File: src/rtl/alu_control_seq.sv
// ALU control decoder with registered output and an iterative mult/div sequencer.
// Decodes alu_op/funct into an ALU control code and stalls issue while a mult/div runs.
module alu_control_seq #(
    parameter int MULDIV_CYCLES = 32,
    parameter int CTRL_W        = 4
) (
    input  logic              clk,
    input  logic              rst_n,
    input  logic              in_valid,
    output logic              in_ready,
    input  logic [2:0]        alu_op,
    input  logic [5:0]        funct,
    input  logic              flush,
    output logic [CTRL_W-1:0] ctrl_out,
    output logic              ctrl_valid,
    output logic              illegal,
    output logic              busy,
    output logic [1:0]        muldiv_op,
    output logic              hilo_we
);

    localparam int CNT_W = (MULDIV_CYCLES > 1) ? $clog2(MULDIV_CYCLES) : 1;

    typedef enum logic {IDLE, MULDIV} state_t;

    state_t             state, state_nxt;
    logic [CNT_W-1:0]   cnt, cnt_nxt;
    logic [3:0]         code;
    logic               bad;
    logic               is_md;
    logic               accept;

    assign busy     = (state == MULDIV);
    assign in_ready = !busy;
    assign accept   = in_valid & in_ready & !flush;
    assign hilo_we  = busy & (cnt == '0) & !flush;

    always_comb begin
        code  = 4'd15;
        bad   = 1'b0;
        is_md = 1'b0;
        case (alu_op)
            3'b000, 3'b011: code = 4'd2;
            3'b001:         code = 4'd6;
            3'b100:         code = 4'd0;
            3'b101:         code = 4'd1;
            3'b110:         code = 4'd7;
            3'b111:         code = 4'd14;
            default: begin
                casez (funct)
                    6'b100000, 6'b100001: code = 4'd2;
                    6'b100010, 6'b100011: code = 4'd6;
                    6'b100100:            code = 4'd0;
                    6'b100101:            code = 4'd1;
                    6'b100110:            code = 4'd13;
                    6'b100111:            code = 4'd12;
                    6'b101010:            code = 4'd7;
                    6'b101011:            code = 4'd8;
                    6'b000000:            code = 4'd3;
                    6'b000010:            code = 4'd4;
                    6'b000011:            code = 4'd5;
                    6'b0110??: begin
                        code  = 4'd9;
                        is_md = 1'b1;
                    end
                    default: begin
                        code = 4'd15;
                        bad  = 1'b1;
                    end
                endcase
            end
        endcase
    end

    always_comb begin
        state_nxt = state;
        cnt_nxt   = cnt;
        case (state)
            IDLE: begin
                if (accept && is_md) begin
                    state_nxt = MULDIV;
                    cnt_nxt   = CNT_W'(MULDIV_CYCLES - 1);
                end
            end
            default: begin
                // flush abandons the op; cnt==0 is the completion cycle
                if (flush || cnt == '0) begin
                    state_nxt = IDLE;
                    cnt_nxt   = '0;
                end else begin
                    cnt_nxt = cnt - CNT_W'(1);
                end
            end
        endcase
    end

    always_ff @(posedge clk or negedge rst_n) begin
        if (!rst_n) begin
            state      <= IDLE;
            cnt        <= '0;
            ctrl_out   <= '0;
            ctrl_valid <= 1'b0;
            illegal    <= 1'b0;
            muldiv_op  <= 2'b00;
        end else begin
            state      <= state_nxt;
            cnt        <= cnt_nxt;
            ctrl_valid <= accept;
            if (accept) begin
                ctrl_out <= CTRL_W'(code);
                illegal  <= bad;
                if (is_md) muldiv_op <= funct[1:0];
            end
        end
    end

endmodule

File: config.mk
export PLATFORM = asap7
export DESIGN_NAME = alu_control_seq
export DESIGN_NICKNAME = d
export VERILOG_FILES = /design/src/rtl/alu_control_seq.sv
export SDC_FILE = /design/constraint.sdc
export NUM_CORES = 1
export LEC_CHECK = 0
export BUFFER_PORTS_ARGS = -buffer_cell BUFx2_ASAP7_75t_R
export CAP_MARGIN = 30
export CORE_MARGIN = 1
export CORE_UTILIZATION = 40
export CORNER = TC
export CTS_BUF_LIST = BUFx2_ASAP7_75t_R BUFx4_ASAP7_75t_R BUFx8_ASAP7_75t_R
export DETAILED_ROUTE_END_ITERATION = 16
export PLACE_DENSITY = 0.69
export RECOVER_POWER = 25
export SETUP_SLACK_MARGIN = 5.0
export SYNTH_ARGS = -nofsm -noshare
export SYNTH_HDL_FRONTEND = slang
export SYNTH_SLANG_ARGS = --single-unit
File: constraint.sdc
# times in ps, capacitances in fF
create_clock -name clk -period 250 [get_ports clk]
set_clock_uncertainty 10 [all_clocks]
set_input_delay 62.5 -clock clk [delete_from_list [all_inputs] [get_ports clk]]
set_output_delay 62.5 -clock clk [all_outputs]
set_load 0.5 [all_outputs]
Word-level counts from Yosys, hierarchy flattened

Index checks and enable logic that the tools add are counted.

Register bits: 14
Input port bits: 13
Output and inout port bits: 11
Logic and storage cells: 56

$add $sub $neg: 1
Eq/ne operators: 19
Mux-type cells: 12
Bitwise logic cells: 4
Reductions and logical operators: 14

Operator list:

| operator                                                           | count |
|---|---|
| 6-bit == test, second input constant                               | 10 |
| 4-bit case mux with 12 select lines                                | 1 |
| 4-bit case mux with 6 select lines                                 | 1 |
| 5-bit two-way mux                                                  | 3 |
| 14-bit OR reduction                                                | 1 |
| 3-bit == test, second input constant                               | 4 |
| 6-bit by 2-bit == test with 1-bit output, second input constant    | 2 |
| 1-bit two-way mux                                                  | 7 |
| 7-bit OR reduction                                                 | 1 |
| 6-bit zero test                                                    | 1 |
| 2-bit OR reduction                                                 | 3 |
| 5-bit zero test                                                    | 1 |
| 5-bit by 1-bit subtractor with 5-bit output, second input constant | 1 |
| 1-bit bitwise AND                                                  | 4 |
| 4-bit by 3-bit == test with 1-bit output, second input constant    | 1 |
| 3-bit by 1-bit == test with 1-bit output, second input constant    | 1 |
| 3-bit by 2-bit == test with 1-bit output, second input constant    | 1 |
| 3-bit zero test                                                    | 1 |
| 1-bit zero test                                                    | 2 |
| 2-bit AND reduction                                                | 1 |
| 2-bit nonzero test                                                 | 1 |
| 1-bit logical AND                                                  | 1 |
| 1-bit logical OR                                                   | 1 |

Depth between registers and ports, before layout

Gate-level depths: netlist (run 1).

Depth after elaboration: 6
Mapped depth: 6
Mapped depth without buffers: 5

Worst setup path before layout (run 1)

OpenSTA, ideal clock, no wires.

Kind: input port to flip-flop
From: input port funct[2]
To: register ctrl_out[1]
Library setup time: 8.4 ps
Arrival time: 231.4 ps
Required time: 231.6 ps
Path slack: 0.1 ps
Cell stages on the path: 6
Path buffers: 1
Cell sequence: BUFx6f > INVx2 > AND4x2 > AOI211x1 > OR5x1 > AO22x2

Word-level cells in the longest chain between the ends: 4
Elaborated cells on any way between the ends: 18

RTL lines:

| element                               | RTL line | text |
|---|---|---|
| from (decl)                           | 12       | `input logic [5:0] funct,` |
| 6-bit == test                         | 50       | `casez (funct)` |
| 2-bit OR reduction (on tied branches) | -        |  |
| 4-bit case mux with 12 select lines * | 50       |  |
| 4-bit case mux with 6 select lines *  | 42       | `case (alu_op)` |
| to (signal assigned)                  | 110      | `ctrl_out <= CTRL_W'(code);` |
| to (decl)                             | 14       | `output logic [CTRL_W-1:0] ctrl_out,` |

Mark *: on every way between the ends. The rest lies on a longest branch, timed or not.
A chain may end at the register's enable or synchronous reset.

Worst setup path after layout (run 1)

From: register cnt[1]
To: output port hilo_we

Word-level cells in the longest chain between the ends: 3

RTL lines:

| element                         | RTL line | text |
|---|---|---|
| from (decl)                     | 27       | `logic [CNT_W-1:0] cnt, cnt_nxt;` |
| from (signal assigned)          | 107      | `cnt <= cnt_nxt;` |
| 5-bit zero test                 | 36       | `assign hilo_we = busy & (cnt == '0) & !flush;` |
| 1-bit bitwise AND (2 in series) | 36       |  |
| to (decl)                       | 19       | `output logic hilo_we` |

No other way between the ends.

==> flow_summary.json, run 1 <==
{
  "dieArea_um2": 64.2,
  "yosysMostFrequentCell": "INVx1",
  "worst_slew_pin_slew_ps": 60.4,
  "portBuffers": 23,
  "grt_use_total_pct": 5.58,
  "grt_pass1_vias": 1162,
  "holdWs_ps": 7.36,
  "insertion_delay_ps": 43,
  "power_density_nw_per_um2": 7850,
  "max_freq_mhz": 3740,
  "yosysSeqAreaShare_pct": 36.7,
  "totalPowerFinal_uw": 158,
  "cp.arrival_ps": 195,
  "yosysWarningCount": 1,
  "yosys-top-cells-count": "INVx1 (21), AO21x1 (14), DFFASRHQNx1 (14), AND3x1 (9), NAND2x1 (6)",
  "netlist.area_leader.share_pct": 36.7,
  "nets": 187,
  "area_delta_synth_final_pct": 38.9,
  "rows": 21,
  "die_w_um": 8.01,
  "hold_viol_final": 0,
  "syn_inst": 115,
  "r2r_slack_ps": 9,
  "ant_nets": 0,
  "ys_types": 31,
  "vdd_drop_max_uv": 2080,
  "core_area_um2": 33.7,
  "tritoncts": "built",
  "path_clk_slew_ps": 27,
  "ys.flop_type": "DFFASRHQNx1",
  "die_y_um": 8.01,
  "antenna_cells": 0,
  "violations": "setup timing",
  "path_class": "register to primary output",
  "synth_top_area_cell": "DFFASRHQNx1",
  "grt_first_pass_wirelength_um": 481,
  "fill_cells": 189,
  "synth.avg_cell_area_um2": 0.126,
  "status": "finished, violations left",
  "r2r_start": "cnt[1]",
  "critPathLaunchType": "register",
  "htreeDepth": 1,
  "io_pins": 24,
  "drv_slew": 0,
  "maxSlewHeadroom_pct": 81.1,
  "crit_required_ps": 178,
  "synthArstFlopShare_pct": 100,
  "dr.pass1.iters": 2,
  "hpwl_um": 241,
  "critPathMaxFanout": 2,
  "ys_seq_elements": 14,
  "cts_num_sinks": 14,
  "maxCapViolCount": 0,
  "drc_errors": 0,
  "drt-vias-per-instance": 5.74,
  "timing.rr.end": "cnt[3]",
  "dp_slack_ps": -11.5,
  "netlist_area_um2": 14.5,
  "fin_ws_ps": -17.6,
  "setup_viol": 1,
  "regArea_um2": 5.31,
  "overflow": 0,
  "finalWirelength_um": 292,
  "drive_gt1_share_pct": 40.5,
  "grt_max_degree": 15,
  "vias": 1234,
  "reg2reg_depth": 6,
  "leakage_nw": 16.7,
  "finalCritPeriodShare_pct": 107,
  "routedWlPerCell_um": 1.36,
  "hold_buffers": 0,
  "hp-class": "input port to async pin",
  "numCtsBuffers": 3,
  "start_util_pct": 42.9,
  "finalSetupTns_ps": -17.6,
  "rsz0062_at_grt": "true",
  "root_buffer": "BUFx2",
  "multi_input_area_um2": 7.68,
  "end_kind": "primary output",
  "first_iter_violations": 9,
  "period_minus_slack_ps": 268,
  "cts_max_path_buffers": 2,
  "gp_congestion": 0.487,
  "synth_area_leaders": "DFFASRHQNx1 (37%), AO21x1 (8.5%), INVx1 (6.4%)"
}
-- stage by stage --
stage | std cells | util [%] | cell area [µm²]
4_1_cts | 213 | 58.7 | 19.8
3_3_place_gp | 206 | 56.8 | 19.1
6_report | 215 | 59.7 | 20.1
2_1_floorplan | 128 | - | 15.0
5_1_grt | 215 | 59.7 | 20.1
3_5_place_dp | 206 | 56.8 | 19.1
-- state kept, by name (all words and copies together), names as in the netlist --
| name | cells |
|---|---|
| cnt | 5 |
| ctrl_out | 4 |
| muldiv_op | 2 |
| busy | 1 |
| ctrl_valid | 1 |
| illegal | 1 |
-- logic make-up after synthesis --
| kind of cell | after synthesis | synth area share, % |
|---|---|---|
| AO/OA/AOI/OAI | 33 | 25.0 |
| XOR/XNOR | 1 | 1.11 |
| buffers and inverters | 27 | 10.3 |
| flip-flops | 14 | 36.7 |
| other | 1 | 0.302 |
| AND/OR/NAND/NOR | 39 | 26.6 |
-- report_power, final --
group          internal [mW]  leakage (nW)  total (mW)  switching, mW
combinational         0.0255          14.0      0.0507         0.0252
sequential            0.0556          2.27      0.0591        0.00354
clock                 0.0257         0.443      0.0478         0.0222
-- worst max path at each step --
stage | start | endpoint | slack (ps) | cells after the start
after floorplan | funct[2] | cnt[3] | 4 | 6
after global placement | funct[2] | ctrl_out[1] | -7 | 6
after detailed placement | funct[2] | ctrl_out[1] | -11 | 6
after CTS | cnt[1] | hilo_we | -17 | 3
after global routing | cnt[1] | hilo_we | -22 | 3
final | cnt[1] | hilo_we | -18 | 3
-- worst max-delay path: stages (launching register included) --
cell and delay, ps:
DFFASRHQNx1 65, AND4x1 38, AND4x1 32, BUFx3 18
-- layer usage --
metal / wire length [µm] / track usage (%) / share of wire [%]
M7: 0 / 0 / 0
M6: 0 / 0 / 0
M5: 13 / 1.97 / 4.5
M4: 24 / 2.14 / 8.2
M3: 138 / 10.9 / 47
M2: 115 / 12.3 / 39
-- placed cells by master, fill, tap and decap left out, drive strengths merged, types with 3 or more instances in the layout --
| cell type | netlist | final |
|---|---|---|
| AND2 | 5 | 5 |
| AND3 | 9 | 9 |
| AND4 | 3 | 3 |
| AO21 | 14 | 14 |
| AO22 | 4 | 4 |
| BUF | 5 | 50 |
| DFFASRHQN | 14 | 14 |
| INV | 22 | 22 |
| NAND2 | 6 | 6 |
| NOR2 | 3 | 3 |
| OA21 | 4 | 4 |
| OA211 | 3 | 3 |
| OR3 | 5 | 5 |
| OR4 | 3 | 3 |
| TIEHI | 1 | 14 |
-- cell type report --
class	count	area share, %
multi-input combinational	73	38.2
sequential	14	26.4
timing repair buffer	46	19.4
tap	42	6.10
inverter	22	4.86
tie	14	3.05
clock buffer	4	1.96
-- what timing repair did --
item | CTS | global route
setup endpoints to repair | 2 | 4
resized for setup | 1 | 4
pin swaps | 2 | 1
setup buffers | 3 | 2
Power figures use the tool's default switching activity.
==> inputs of run 2 (changes only) <==
ABC_AREA = 1   (was not set)
PLACE_DENSITY = 0.68   (was 0.69)
==> flow_summary.json, run 2 <==
{
  "layout_commonest_cell": "BUFx3",
  "grt_first_pass_wirelength_um": 513,
  "dr.pass1.iters": 2,
  "grt_pass1_vias": 1301,
  "regMostFlops": "cnt",
  "drv_slew": 0,
  "syn_inst": 141,
  "tritoncts": "built",
  "synth_top_area_cell": "DFFASRHQNx1",
  "nets": 226,
  "violations": "setup timing",
  "m3_length_um": 167,
  "grt_max_degree": 15,
  "path_clk_slew_ps": 24,
  "first_iter_violations": 17,
  "top_layer": "M5",
  "status": "finished, violations left",
  "synth_xor_area_share_pct": 2.82,
  "intPower_uw": 119,
  "synthArstFlopShare_pct": 100,
  "portBuffers": 23,
  "hold_buffers": 0,
  "seqPwrFrac_pct": 35.4,
  "hp-class": "input port to async pin",
  "yosysWarningCount": 1,
  "start_util_pct": 42.4,
  "die_y_um": 8.53,
  "power_density_nw_per_um2": 7850,
  "numCtsBuffers": 3,
  "insertion_delay_ps": 41,
  "path_class": "register to primary output",
  "area_delta_synth_final_pct": 40.5,
  "largest_register_ffs": 5,
  "die_w_um": 8.53,
  "hold_viol_final": 0,
  "leakage_nw": 20.0,
  "vdd_drop_max_uv": 3310,
  "dieArea_um2": 72.7,
  "top_regs": "cnt (5), ctrl_out (4), muldiv_op (2)",
  "cts_max_path_buffers": 2,
  "grt_use_total_pct": 5.60,
  "fin_ws_ps": -10.9,
  "vias": 1283,
  "finalCritPeriodShare_pct": 104,
  "ys_seq_elements": 14,
  "end_kind": "primary output",
  "yosysSeqAreaShare_pct": 31.1,
  "core_area_um2": 40.2,
  "worst_slew_pin_slew_ps": 63.4,
  "synth.avg_cell_area_um2": 0.121,
  "p_comb_share_pct": 47.3,
  "wl_m2_um": 109,
  "htreeDepth": 1,
  "mostFrequentLayoutCells": "BUFx3 (28), INVx1 (25), BUFx2 (24)",
  "max_freq_mhz": 3830,
  "setup_viol": 6,
  "clkPwrFrac_pct": 17.2,
  "hpwl_um": 252,
  "synth_compound_area_share_pct": 19.3,
  "routedWlPerCell_um": 1.21,
  "netlist_area_um2": 17.0,
  "overflow": 0,
  "crit_required_ps": 178,
  "gp_congestion": 0.468,
  "critPathLaunchType": "register",
  "maxCapViolCount": 0,
  "p_sw_uw": 68.9,
  "yosysMostFrequentCell": "INVx1",
  "netlist.area_leader.share_pct": 31.1,
  "finalSetupTns_ps": -30.2,
  "period_minus_slack_ps": 261,
  "maxSlewHeadroom_pct": 80.2,
  "root_buffer": "BUFx2",
  "yosys-top-cells-count": "INVx1 (27), NAND2x1 (23), NOR2x1 (23), AOI21x1 (16), DFFASRHQNx1 (14)",
  "cp.arrival_ps": 188,
  "ant_nets": 0,
  "cts_num_sinks": 14,
  "holdWs_ps": 10.3,
  "io_pins": 24,
  "synth_area_leaders": "DFFASRHQNx1 (31%), NAND2x1 (12%), NOR2x1 (12%)",
  "antenna_cells": 0,
  "finalWirelength_um": 311,
  "rows": 23,
  "drt-vias-per-instance": 4.99,
  "sw_frac_of_total_pct": 36.6,
  "drc_errors": 0,
  "synthSimpleGateAreaFrac_pct": 35.4,
  "drive_gt1_share_pct": 37.0,
  "wl_m4_um": 23,
  "synth_adder_area_share_pct": 0,
  "ys.flop_type": "DFFASRHQNx1",
  "synth_comb_area_leader": "simple AND/OR/NAND/NOR gates",
  "rsz0062_at_grt": "true",
  "ys_types": 22,
  "critPathMaxFanout": 3
}
-- run 2: cell count changes in the layout (fill, tap and decap cells not counted), moves of 9 or more --
cell	before	now
AND3x1	9	0
AO21x1	14	5
AOI21x1	2	16
NAND2x1	5	22
NOR2x1	3	22
-- run 2: timing repair --
action,CTS,global route
pin swaps,2,7
gates resized for setup,2,9
setup buffers,6,6
setup endpoints to repair,3,11
-- run 2: metal layers --
| layer | vias up | track usage [%] |
|---|---|---|
| M1 | 558 | - |
| M2 | 675 | 11.5 |
| M3 | 40 | 11.9 |
| M4 | 10 | 1.77 |
| M5 | 0 | 1.98 |
| M6 | 0 | 0 |
| M7 | - | 0 |
-- run 2: critical path, stage by stage (launching register included) --
cell         delay (ps)
DFFASRHQNx1          76
NOR2x1               21
AND4x1               32
BUFx3                18
-- run 2: worst paths after layout --
kind | depth (start not counted) | slack, ps | endpoint | from
worst max-delay path | 3 | -11 | hilo_we | busy
worst min-delay path | 1 | 10 | ctrl_out[0] | rst_n
worst max register to register | 7 | -8 | muldiv_op[1] | busy
worst min register to register | 1 | 46 | illegal | illegal
max in group asynchronous | 1 | 200 | muldiv_op[0] | rst_n
min in group clk | 3 | 37 | ctrl_out[1] | alu_op[2]
-- run 2: metrics by stage --
stage                     power, mW  worst slack, ps  util (%)  cells  cell area, µm²
final                         0.188            -10.9      59.5    257            24.0
after CTS                     0.184            -9.64      57.5    251            23.1
after detailed placement      0.146            -11.9      55.5    242            22.3
after floorplan               0.121            -12.8         -    154            17.6
after global placement        0.144            -8.49      55.5    242            22.3
after global routing          0.194            -16.8      59.5    257            24.0
-- run 2: layout make-up --
| type | instances | area [µm²] |
|---|---|---|
| Sequential cell | 14 | 5.31 |
| Clock buffer | 3 | 0.219 |
| Timing Repair Buffer | 57 | 5.15 |
| Tap cell | 46 | 1.34 |
| Fill cell | 202 | 16.3 |
| Inverter | 29 | 1.40 |
| Tie cell | 14 | 0.612 |
| Multi-Input combinational cell | 94 | 9.93 |
-- run 2: kinds of logic (layout without fill, tap and decap cells) --
family | Yosys count | in the layout
compound gates | 30 | 30
xor+xnor | 3 | 3
flops | 14 | 14
other cells | 1 | 14
buf+inv | 32 | 89
simple gates | 61 | 61
-- run 2: power groups by stage --
| stage | clock [mW] | sequential, mW | combinational, mW |
|---|---|---|---|
| after floorplan | 0 | 0.0697 | 0.0514 |
| after global placement | 0 | 0.0687 | 0.0756 |
| after detailed placement | 0 | 0.0689 | 0.0767 |
| after CTS | 0.0328 | 0.0667 | 0.0846 |
| after global routing | 0.0342 | 0.0671 | 0.0929 |
| final | 0.0324 | 0.0666 | 0.0890 |
